==> src/rtl/ex_pkg.sv <==
// Shared types for the EX issue stage: ALU opcode enum, issue entry, and the
// operand-forwarding helper used by the issue slots.
package ex_pkg;

   typedef enum logic [3:0] {
      ALU_ADD  = 4'b0000,
      ALU_SUB  = 4'b1000,
      ALU_SLL  = 4'b0001,
      ALU_SLT  = 4'b0010,
      ALU_SLTU = 4'b0011,
      ALU_XOR  = 4'b0100,
      ALU_SRL  = 4'b0101,
      ALU_SRA  = 4'b1101,
      ALU_OR   = 4'b0110,
      ALU_AND  = 4'b0111
   } alu_ctrl_e;

   typedef struct packed {
      logic [31:0] rs1;
      logic [31:0] rs2;
      logic [4:0]  rs1_addr;
      logic [4:0]  rs2_addr;
      logic [4:0]  rd_addr;
      alu_ctrl_e   alu_ctrl;
      logic        use_imm;
   } issue_entry_t;

   // x0 is hardwired, so a writeback to index 0 never updates an operand;
   // an immediate in rs2 is never a register and is never replaced.
   function automatic issue_entry_t fwd_apply(input issue_entry_t e,
                                              input logic         fv,
                                              input logic [4:0]   fa,
                                              input logic [31:0]  fd);
      issue_entry_t r;
      r = e;
      if (fv && (fa != 5'd0)) begin
         if (e.rs1_addr == fa)
            r.rs1 = fd;
         if (!e.use_imm && (e.rs2_addr == fa))
            r.rs2 = fd;
      end
      return r;
   endfunction

endpackage

==> src/rtl/ex_issue_slot.sv <==
// One issue-buffer entry: valid flag plus payload register with writeback
// forwarding applied on every edge (active only when EX_ISSUE_FWD_EN is defined).
module ex_issue_slot
   import ex_pkg::*;
(
   input  logic         clk,
   input  logic         rst_n,
   input  logic         valid_next,
   input  logic         load,
   input  issue_entry_t entry_in,
   input  logic         fwd_valid,
   input  logic [4:0]   fwd_addr,
   input  logic [31:0]  fwd_data,
   output logic         valid,
   output issue_entry_t entry
);

   issue_entry_t src;
   issue_entry_t entry_next;

   assign src = load ? entry_in : entry;

`ifdef EX_ISSUE_FWD_EN
   assign entry_next = fwd_apply(src, fwd_valid, fwd_addr, fwd_data);
`else
   logic unused_fwd;
   assign unused_fwd = ^{fwd_valid, fwd_addr, fwd_data};
   assign entry_next = src;
`endif

   always_ff @(posedge clk or negedge rst_n) begin
      if (!rst_n) begin
         valid <= 1'b0;
         entry <= '0;
      end else begin
         valid <= valid_next;
         entry <= entry_next;
      end
   end

endmodule

==> src/rtl/ex_issue_buf.sv <==
// Two-entry (main + skid) issue buffer between decode and the ALU, with a
// registered in_ready and optional operand forwarding (macro EX_ISSUE_FWD_EN).
module ex_issue_buf
   import ex_pkg::*;
(
   input  logic        clk,
   input  logic        rst_n,
   input  logic        flush,
   input  logic        in_valid,
   output logic        in_ready,
   input  logic [31:0] in_rs1_data,
   input  logic [31:0] in_rs2_data,
   input  logic [31:0] in_imm,
   input  logic        in_use_imm,
   input  logic [3:0]  in_alu_ctrl,
   input  logic [4:0]  in_rs1_addr,
   input  logic [4:0]  in_rs2_addr,
   input  logic [4:0]  in_rd_addr,
   input  logic        fwd_valid,
   input  logic [4:0]  fwd_addr,
   input  logic [31:0] fwd_data,
   output logic        out_valid,
   input  logic        out_ready,
   output logic [31:0] out_rs1,
   output logic [31:0] out_rs2,
   output logic [3:0]  out_alu_ctrl,
   output logic [4:0]  out_rd_addr
);

   issue_entry_t in_entry;
   issue_entry_t main_entry;
   issue_entry_t skid_entry;
   issue_entry_t main_src;
   logic         main_valid;
   logic         skid_valid;
   logic         main_vnext;
   logic         main_load;
   logic         skid_vnext;
   logic         skid_load;
   logic         in_ready_reg;
   logic         accept;
   logic         drain;
   logic         main_free;

   always_comb begin
      in_entry.rs1      = in_rs1_data;
      in_entry.rs2      = in_use_imm ? in_imm : in_rs2_data;
      in_entry.rs1_addr = in_rs1_addr;
      in_entry.rs2_addr = in_rs2_addr;
      in_entry.rd_addr  = in_rd_addr;
      in_entry.alu_ctrl = alu_ctrl_e'(in_alu_ctrl);
      in_entry.use_imm  = in_use_imm;
   end

   assign accept    = in_valid && in_ready_reg;
   assign drain     = main_valid && out_ready;
   assign main_free = !main_valid || drain;

   // in_ready is only high while skid is empty, so an accept never collides
   // with a skid-to-main move.
   always_comb begin
      main_vnext = main_valid;
      main_load  = 1'b0;
      main_src   = in_entry;
      skid_vnext = skid_valid;
      skid_load  = 1'b0;
      if (flush) begin
         main_vnext = 1'b0;
         skid_vnext = 1'b0;
      end else if (main_free) begin
         if (skid_valid) begin
            main_vnext = 1'b1;
            main_load  = 1'b1;
            main_src   = skid_entry;
            skid_vnext = accept;
            skid_load  = accept;
         end else begin
            main_vnext = accept;
            main_load  = accept;
         end
      end else if (accept) begin
         skid_vnext = 1'b1;
         skid_load  = 1'b1;
      end
   end

   ex_issue_slot u_main (
      .clk        (clk),
      .rst_n      (rst_n),
      .valid_next (main_vnext),
      .load       (main_load),
      .entry_in   (main_src),
      .fwd_valid  (fwd_valid),
      .fwd_addr   (fwd_addr),
      .fwd_data   (fwd_data),
      .valid      (main_valid),
      .entry      (main_entry)
   );

   ex_issue_slot u_skid (
      .clk        (clk),
      .rst_n      (rst_n),
      .valid_next (skid_vnext),
      .load       (skid_load),
      .entry_in   (in_entry),
      .fwd_valid  (fwd_valid),
      .fwd_addr   (fwd_addr),
      .fwd_data   (fwd_data),
      .valid      (skid_valid),
      .entry      (skid_entry)
   );

   // Held low through reset so upstream cannot push until the first edge after release.
   always_ff @(posedge clk or negedge rst_n) begin
      if (!rst_n)
         in_ready_reg <= 1'b0;
      else
         in_ready_reg <= !skid_vnext;
   end

   assign in_ready     = in_ready_reg;
   assign out_valid    = main_valid;
   assign out_rs1      = main_entry.rs1;
   assign out_rs2      = main_entry.rs2;
   assign out_alu_ctrl = main_entry.alu_ctrl;
   assign out_rd_addr  = main_entry.rd_addr;

   logic unused_main;
   assign unused_main = ^{main_entry.rs1_addr, main_entry.rs2_addr, main_entry.use_imm};

endmodule
==> config.mk <==
export PLATFORM = ihp-sg13g2
export DESIGN_NAME = ex_issue_buf
export DESIGN_NICKNAME = d
export VERILOG_FILES = /design/src/rtl/ex_pkg.sv /design/src/rtl/ex_issue_slot.sv /design/src/rtl/ex_issue_buf.sv
export SDC_FILE = /design/constraint.sdc
export NUM_CORES = 1
export LEC_CHECK = 0
export ABC_AREA = 1
export BUFFER_PORTS_ARGS = -buffer_cell sg13g2_buf_2
export CORE_ASPECT_RATIO = 0.5
export CORE_MARGIN = 20
export CORE_UTILIZATION = 40
export DETAILED_ROUTE_END_ITERATION = 6
export PLACE_DENSITY = 0.64
export SETUP_SLACK_MARGIN = 0.4
export SLEW_MARGIN = 10
export SYNTH_ARGS = -nofsm -noshare
export SYNTH_HDL_FRONTEND = slang
export SYNTH_SLANG_ARGS = --single-unit
==> constraint.sdc <==
create_clock -name clk -period 1.5 [get_ports clk]
set_input_delay 0.45 -clock clk [delete_from_list [all_inputs] [get_ports clk]]
set_output_delay 0.45 -clock clk [all_outputs]
set_load 0.01 [all_outputs]
==> results of run 1 <==
==> synth_stat cells (all sizes together) <==
library cell	number	area share
nand2	468	0.27
dfrbpq	149	0.48
nand3	147	0.088
inv	78	0.028
o21ai	74	0.044
buf	72	0.086
nor2	3	0.0019
==> per-layer routing <==
| layer | vias up | part of all wire | track usage |
|---|---|---|---|
| Metal5 | - | 0 | 0 |
| Metal1 | 4078 | - | - |
| Metal3 | 92 | 0.36 | 0.110 |
| Metal4 | 0 | 0.017 | 0.000851 |
| Metal2 | 3330 | 0.62 | 0.210 |
==> path summary, 6_finish.rpt <==
check	from	end	slack, ns	cells past startpoint
setup / recovery	u_skid.valid	u_main.entry[63]	0.38	10
hold / removal	in_rs1_data[4]	u_skid.entry[56]	0.26	3
setup reg to reg	u_skid.valid	u_main.entry[63]	0.38	10
hold reg to reg	u_skid.entry[55]	u_skid.entry[55]	0.29	2
max in group asynchronous	rst_n	u_main.entry[24]	0.65	3
min in group asynchronous	rst_n	u_main.entry[41]	0.38	1
==> final cells by class <==
| type | count | area (um^2) |
|---|---|---|
| Fill cell | 2019 | 15800 |
| Sequential cell | 149 | 7350 |
| Multi-Input combinational cell | 692 | 6230 |
| Timing Repair Buffer | 443 | 5030 |
| Clock buffer | 49 | 1500 |
| Inverter | 78 | 441 |
| Clock inverter | 11 | 59.9 |
==> through the flow <==
step | cell area (um^2) | utilization | power, mW | hold WS [ns] | instances
floorplan | 15200 | - | 7.93 | 0.267 | 991
global placement | 17200 | 0.473 | 8.63 | 0.278 | 1263
detailed placement | 17200 | 0.473 | 8.69 | 0.281 | 1264
CTS | 19500 | 0.536 | 13.6 | 0.244 | 1389
global route | 20600 | 0.566 | 14.3 | 0.243 | 1422
finish | 20600 | 0.566 | 13.8 | 0.264 | 1422
==> tightest hold or removal path, cell delays in order <==
cell and delay (ns):
buf_2 0.06, inv_1 0.03, o21ai_1 0.05
==> layout by cell type (no fill, tap or decap), drive strengths merged <==
master,instances
buf,492
dfrbpq,149
inv,89
nand2,468
nand3,147
nor2,3
o21ai,74
==> power groups by stage <==
stage | sequential [mW] | clock (mW) | combinational (mW)
2_1_floorplan | 7.03 | 0 | 0.896
3_3_place_gp | 7.01 | 0 | 1.62
3_5_place_dp | 7.03 | 0 | 1.66
4_1_cts | 7.01 | 4.68 | 1.92
5_1_grt | 7.11 | 4.86 | 2.34
6_report | 7.04 | 4.63 | 2.11
==> cells by family after synthesis <==
| logic type | after synthesis |
|---|---|
| AOI/OAI and AO/OA | 74 |
| and+or+nand+nor | 618 |
| buffers and inverters | 150 |
| DFF | 149 |
==> timing repair <==
action                     CTS  global route
setup buffers               65            33
pin swaps                    0            12
setup endpoints to repair  103           163
resized for setup           40           107
hold buffers                 0             0
==> metrics.md, run 1 <==
| Metric | Value |
|---|---|
| Tap Count | 0 |
| Final net count | 1,572 |
| Critical path peak fanout | 8 |
| DRT iter0 DRCs | 273 |
| Die X-Extent | about 320 um |
| CP max stage delay | 0.18 ns |
| CTS max path bufs | 3 |
| CTS tree | built |
| Post-synthesis simple-gate area fraction | 0.362 |
| Buf/Inv on CP | 4 |
| Pins over their fanout limit | 1 |
| Crit path DAT | about 1.4 ns |
| Register bit total from synthesis | 149 |
| I/O Pins | 234 |
| Pwr/cell area | 669 nW/um^2 |
| RSZ-0062 raised after global routing | yes |
| Antenna cells | 0 |
| GRT Total Usage | 0.0775 |
| Outcome | finished with violations |
| Rows | 35 |
| Synth cell types | 14 |
| CP cell instances | inv_2 > nor2_2 > nand2_2 > buf_8 > buf_16 > buf_8 > nand2_1 > nand2_1 > nand2_2 > nand2_2 |
| Combinational share of power | 0.153 |
| Metal3 WL | 12.4 mm |
| DRT Metal2 WL | about 21 mm |
| Xor and xnor area share after synthesis | 0 |
| WS Path Type | reg -> reg |
| Failing checks | fanout limit |
| HPWL Detailed | 25.6 mm |
| Max-slew violations | 0 |
| Largest net degree at the start of global routing | 17 |
| Tmin final | 1.12 ns |
| Final GP Congestion | 0.484 |
| Part of the cycle the worst path needs | 0.749 |
| Int Power | roughly 11 mW |
| Crit-path leading delay family | simple AND/OR/NAND/NOR gates |
| Final Skew | 0.00527 ns |
| IO buf count | 185 |
| Pre-CTS setup slack | -0.0752 ns |
| DRC errors left | 0 |
| H-Tree Depth | 5 |
| Max-slew headroom at the worst pin | 0.895 |
| Largest regs | u_main.entry (73), u_skid.entry (73) |
| Vias | 7,500 |
| Yosys warns | 1 |
| Clock Root Buffer | buf_8 |
| Max cap viols | 0 |
| Most frequent CP cell | nand2_2 |
| Worst-skew pair later-pin latency | 0.37 ns |
| Die Y | 178 um |
| P_sw | between 2 and 3 mW |
| Crit start category | flop |
| Sink Count | 149 |
| Required @ worst endpoint | ~1.7 ns |
| Fmax | 890 MHz |
| Switching Fraction | 0.201 |
| Sequential Power Share | 0.511 |
| Vias in the first global route | 7,823 |
| Crit end category | flop |
| Compound-Gate Fraction of Synth Area | 0.0441 |
| Drt wl/cell | around 24 um |
| Final setup fails | 0 |
| Register area share after synthesis | 0.480 |
| Routed Metal4 length | about 560 um |
| Synth Net Count | roughly 1,200 |
| First-pass GRT wire length | between 50 and 60 mm |
| HP Class | in -> reg |
| Fraction of layout instances using a drive strength above 1 | 0.409 |
| Detailed Routing Iterations Pass 1 | 4 |
| Via density | 5.27 |
| Clock share of power | 0.336 |
| Initial Utilization | 0.417 |
| CP max stage cell | dfrbpq_1 |
| Worst Tran Pin Value | 0.263 ns |
| Mux share of post-synthesis cell area | 0 |
| Post-Syn Instances | approximately 1,000 |
| CTS Buf Count | between 40 and 50 |
| Setup TNS | 0 ns |
| Fin worst setup slack | 0.376 ns |
| Area growth from synthesis to layout | 35.5% |
| Clock slew at reported path FFs | 0.03 ns |
| Total core area | approximately 36,000 um^2 |
| Post-Syn Area | around 15,000 um^2 |
| DIE AREA | 56,200 um^2 |
| Largest family of logic cells by synthesized area | simple AND/OR/NAND/NOR gates |
| Post-route ant nets | 0 |
| Avg Cell Area, Syn | 15.4 um^2 |
| Max IR drop VDD | 17.6 mV |
| Final Hold Viols | 0 |
| GRT overflow | 0 |
| Total wire length | 34.0 mm |
| Leakage | 1160 nW |
| Initial antenna violation count | 0 |
No activity file was read; power rests on OpenSTA's default activity.
==> inputs of run 2 (changes only) <==
==> constraint.sdc (replaced) <==
create_clock -name clk -period 1.1 [get_ports clk]
set_input_delay 0.33 -clock clk [delete_from_list [all_inputs] [get_ports clk]]
set_output_delay 0.33 -clock clk [all_outputs]
set_load 0.01 [all_outputs]
==> run 2 against run 1 <==
  * The flow still finishes with violations (fanout limit)
  * Global-route usage grew 0.12 points
  * Non-clock buffer count grew 21
  * Critical path depth shrank 3
  * Wire length grew 1.7%
  * Sequential cell count is the same
  * Die area is the same
  * Core utilization grew 2.6 points
  * Sequential power grew 36%
  * Clock power grew 37%
  * Critical path type unchanged
  * Critical endpoint is now u_main.entry[20]
  * Largest cell class unchanged
==> metrics.md, run 2 (synthesis gave the netlist of run 1 again) <==
| Metric | Value |
|---|---|
| Pins over their fanout limit | 1 |
| Total wire length | 34.5 mm |
| Largest regs | u_main.entry (73), u_skid.entry (73) |
| Final net count | roughly 1,600 |
| Max-slew headroom at the worst pin | 0.905 |
| Total core area | 36,500 um^2 |
| Combinational share of power | 0.158 |
| Largest net degree at the start of global routing | 17 |
| DIE AREA | 56,200 um^2 |
| GRT Total Usage | 0.0787 |
| Total power | between 15 and 20 mW |
| CTS Buf Count | between 40 and 50 |
| Pwr/cell area | 876 nW/um^2 |
| Dpl cells | 1,271 |
| Initial antenna violation count | 0 |
| First-pass GRT wire length | 52.2 mm |
| Initial Utilization | 0.417 |
| Detailed Routing Iterations Pass 1 | 4 |
| Max IR drop VDD | approximately 22 mV |
| DRT iter0 DRCs | 351 |
| Sequential Power Share | 0.507 |
| Worst-skew pair later-pin latency | 0.37 ns |
| Filler cells | 1,946 |
| Final GP Congestion | 0.494 |
| Rows | 35 |
| Routed Metal4 length | roughly 710 um |
| Metal3 WL | 12.6 mm |
| Max-slew violations | 0 |
| Clock Root Buffer | buf_8 |
| Vias in the first global route | 7,785 |
| Switching Fraction | 0.203 |
| Fmax | 984 MHz |
| Via density | between 5 and 6 |
| WS Path Type | reg -> reg |
| Fraction of layout instances using a drive strength above 1 | 0.439 |
| RSZ-0062 raised after global routing | yes |
| Worst Tran Pin Value | 0.237 ns |
| Antenna cells | 0 |
| Final setup fails | 0 |
| IO buf count | roughly 190 |
| P_sw | 3.83 mW |
| H-Tree Depth | 5 |
| Required @ worst endpoint | 1.34 ns |
| Max cap viols | 0 |
| CTS tree | built |
| Fin cells | ~1,400 |
| Crit start category | flop |
| Tap Count | 0 |
| Die X-Extent | 316 um |
| I/O Pins | approximately 230 |
| Area growth from synthesis to layout | 41.7% |
| Post-route ant nets | 0 |
| Final Hold Viols | 0 |
| Sink Count | 149 |
| DRT Metal2 WL | 21.2 mm |
| Critical path peak fanout | 7 |
| Part of the cycle the worst path needs | 0.924 |
| Crit end category | flop |
| Clock slew at reported path FFs | 0.03 ns |
| Drt wl/cell | approximately 24 um |
| CTS max path bufs | 3 |
| Outcome | finished with violations |
| Die Y | 178 um |
| Leakage | 1130 nW |
| Clock share of power | 0.335 |
| GRT overflow | 0 |
| Most frequent cells in the layout | nand2_2 (237), nand2_1 (231), buf_2 (200) |
| HPWL Detailed | 25.7 mm |
| Crit path DAT | 1.26 ns |
| Worst reg2reg path depth | 7 |
| Final Skew | roughly 0.0052 ns |
| Hold path cells | 3 |
| Vias | 7,565 |
| Failing checks | fanout limit |
| HP Class | in -> reg |
| Int Power | between 15 and 20 mW |
| Commonest non-fill, non-tap cell in the layout | nand2_2 |
| Tmin final | 1.02 ns |
| DRC errors left | 0 |
[run 2: cell count changes in the layout (fill, tap and decap cells not counted), moves of 7 or more]
cell	previous run	this run
buf_4	12	23
nand2_2	221	237
buf_8	86	111
buf_16	29	36
nand2_1	247	231
buf_1	165	143
[run 2: layout make-up]
type	count	area, um^2	share of cell area
Multi-Input combinational cell	692	6290	0.292
Clock inverter	11	59.9	0.00278
Inverter	78	441	0.0204
Sequential cell	149	7340	0.340
Clock buffer	49	1500	0.0697
Timing Repair Buffer	464	5930	0.275
[run 2: through the flow]
stage / setup slack, ns / setup TNS (ns) / hold slack [ns] / instance area [um^2] / utilization
after floorplan: 0.0782 / 0 / 0.266 / 15600 / -
after global placement: -0.146 / -14.31 / 0.278 / 18000 / 0.495
after detailed placement: -0.319 / -20.04 / 0.281 / 18000 / 0.495
after CTS: 0.0677 / 0 / 0.123 / 20800 / 0.571
after global routing: 0.0194 / 0 / 0.104 / 21600 / 0.592
final: 0.0840 / 0 / 0.147 / 21600 / 0.592
[run 2: power by group through the flow]
stage	registers [mW]	clock network, mW	logic [mW]
3_3_place_gp	9.56	0	2.34
6_report	9.59	6.34	2.98
3_5_place_dp	9.60	0	2.39
2_1_floorplan	9.59	0	1.27
5_1_grt	9.67	6.69	3.28
4_1_cts	9.56	6.40	2.78
[run 2: repair_timing]
action,4_1_cts,5_1_grt
setup buffers,77,35
setup endpoints to repair,224,224
hold buffers,0,0
pin swaps,9,19
resized for setup,70,64
[run 2: worst paths after layout]
kind / end / slack [ns] / start
worst max-delay path: u_main.entry[20] / 0.08 / u_main.valid
worst min-delay path: u_skid.entry[82] / 0.15 / in_rs1_data[30]
worst max register to register: u_main.entry[20] / 0.08 / u_main.valid
max in group asynchronous: u_skid.entry[39] / 0.53 / rst_n
worst min register to register: u_skid.entry[37] / 0.29 / u_skid.entry[37]
min in group asynchronous: u_skid.entry[49] / 0.27 / rst_n
[run 2: metal layers]
layer	global-route usage	part of all wire
Metal2	0.214	0.61
Metal3	0.111	0.37
Metal4	0.00178	0.021
Metal5	0	0
[run 2: worst max-delay path: stages (launching register included)]
cell and delay, ns:
dfrbpq_2 0.20, nand2_2 0.12, nand2_2 0.09, buf_8 0.12
buf_1 0.09, buf_1 0.09, nand3_1 0.12, nand2_2 0.06
==> inputs of run 3 (changes only) <==
--- a/config.mk
+++ b/config.mk
@@ -12,6 +12,7 @@
 export CORE_UTILIZATION = 40
 export DETAILED_ROUTE_END_ITERATION = 6
 export PLACE_DENSITY = 0.64
+export RECOVER_POWER = 50
 export SETUP_SLACK_MARGIN = 0.4
 export SLEW_MARGIN = 10
 export SYNTH_ARGS = -nofsm -noshare
==> run 3 against run 2 <==
  * The flow still finishes with violations (fanout limit)
  * Highest routed layer unchanged
  * Non-clock buffer count unchanged
  * Sequential share of layout area up 0.33 points
  * Sequential cell count unchanged
  * Power down 0.24%
  * Clock-buffer cell count unchanged
==> metrics.md, run 3 (synthesis gave the netlist of run 1 again) <==
| Metric | Value |
|---|---|
| Outcome | finished with violations |
| Failing checks | fanout limit |
| Vias in the first global route | 7,785 |
| CTS Buf Count | between 40 and 50 |
| Leakage | 1130 nW |
| Max-slew headroom at the worst pin | 0.897 |
| Final Hold Viols | 0 |
| Post-DP Area | 18,000 um^2 |
| Initial antenna violation count | 0 |
| Largest regs | u_main.entry (73), u_skid.entry (73) |
| GRT overflow | 0 |
| IO buf count | 185 |
| Largest net degree at the start of global routing | 17 |
| Antenna cells | 0 |
| Commonest non-fill, non-tap cell in the layout | nand2_2 |
| Tap Count | 0 |
| Part of the cycle the worst path needs | 0.934 |
| Dpl cells | 1,271 |
| Rows | 35 |
| Final core occ | 0.586 |
| WS Path Type | reg -> reg |
| Die X-Extent | 316 um |
| H-Tree Depth | 5 |
| Die Y | 178 um |
| Via density | 5.24 |
| Worst Tran Pin Value | roughly 0.26 ns |
| Area growth from synthesis to layout | 40.3% |
| Final net count | ~1,600 |
| Routed Metal4 length | 536 um |
| Detailed Routing Iterations Pass 1 | 4 |
| Required @ worst endpoint | 1.35 ns |
| Fraction of layout instances using a drive strength above 1 | 0.421 |
| Final Skew | between 0.005 and 0.006 ns |
| CTS max path bufs | 3 |
| Multi-input gate area | ~6300 um^2 |
| Metal3 WL | 12.7 mm |
| HPWL Detailed | ~26 mm |
| Clock Root Buffer | buf_8 |
| First-pass GRT wire length | 52.2 mm |
| Design area | 21,300 um^2 |
| Initial Utilization | 0.417 |
| Filler cells | 1,975 |
| Final setup fails | 0 |
| Crit path DAT | 1.28 ns |
| Tmin final | 1.03 ns |
| DRT iter0 DRCs | approximately 320 |
| Total power | between 15 and 20 mW |
| Max IR drop VDD | 22.0 mV |
| Sink Count | 149 |
| GRT Total Usage | 0.0787 |
| Total core area | 36,500 um^2 |
| Total wire length | between 30 and 40 mm |
| Crit end category | flop |
| Fin cells | 1,443 |
| Worst-skew pair later-pin latency | 0.37 ns |
| Most frequent cells in the layout | nand2_2 (237), nand2_1 (231), buf_2 (194) |
| Max cap viols | 0 |
| Critical path peak fanout | 8 |
| CTS tree | built |
| Drt wl/cell | 24.0 um |
| Pins over their fanout limit | 1 |
| DRT Metal2 WL | between 20 and 25 mm |
| Post-route ant nets | 0 |
| Fmax | 973 MHz |
| Clock slew at reported path FFs | roughly 0.03 ns |
| Vias | around 7,600 |
| Hold_buf cts | 0 |
| HP Class | in -> reg |
| Register Area | between 7000 and 8000 um^2 |
| Final GP Congestion | 0.494 |
| DIE AREA | 56,200 um^2 |
| Max-slew violations | 0 |
| Pwr/cell area | 883 nW/um^2 |
| RSZ-0062 raised after global routing | yes |
| I/O Pins | 234 |
| DRC errors left | 0 |
| Crit start category | flop |
## run 3: stage by stage
stage	TNS (ns)	setup WS [ns]	hold slack [ns]
after CTS	0	0.0677	0.123
final	0	0.0724	0.148
after floorplan	0	0.0782	0.266
after global routing	0	0.0104	0.104
after detailed placement	-20.04	-0.319	0.281
after global placement	-14.31	-0.146	0.278
## run 3: critical path, stage by stage (launching register included)
cell	delay (ns)
dfrbpq_1	0.18
inv_2	0.04
nor2_2	0.10
buf_1	0.11
buf_2	0.10
buf_8	0.09
buf_16	0.07
nand3_1	0.09
nand2_2	0.06
nand2_2	0.05
nand2_2	0.03
## run 3: path summary, 6_finish.rpt
| path | startpoint | end | slack, ns | cells after the start |
|---|---|---|---|---|
| max | u_skid.valid | u_main.entry[36] | 0.07 | 10 |
| min | in_rs1_data[30] | u_skid.entry[82] | 0.15 | 3 |
| max reg2reg | u_skid.valid | u_main.entry[36] | 0.07 | 10 |
| min reg2reg | u_skid.entry[37] | u_skid.entry[37] | 0.29 | 2 |
| max in group asynchronous | rst_n | u_skid.entry[69] | 0.10 | 4 |
| min in group asynchronous | rst_n | u_skid.entry[44] | 0.31 | 2 |
## run 3: cell type report
class                   count  area share
flip-flops and latches    149       0.344
multi-input cells         692       0.295
repair buffers            464       0.268
clock buffers              49      0.0705
inverters                  78      0.0207
clock inverters            11     0.00280
## run 3: metal layers
layer	vias up	GRT usage	part of all wire
Metal1	4128	-	-
Metal4	0	0.00178	0.015
Metal2	3346	0.214	0.62
Metal3	81	0.111	0.37
Metal5	-	0	0
## run 3: repair_timing
item | in CTS | in global routing
endpoints found under the setup margin | 224 | 224
gates resized for setup | 70 | 64
cloned | 0 | 0
setup buffers | 77 | 35
pin swaps | 9 | 19
## run 3: power by group
group | internal, mW | total, mW | switching [mW]
Combinational | 1.56 | 2.94 | 1.38
Clock | 4.34 | 6.34 | 2.00
Sequential | 9.13 | 9.58 | 0.455
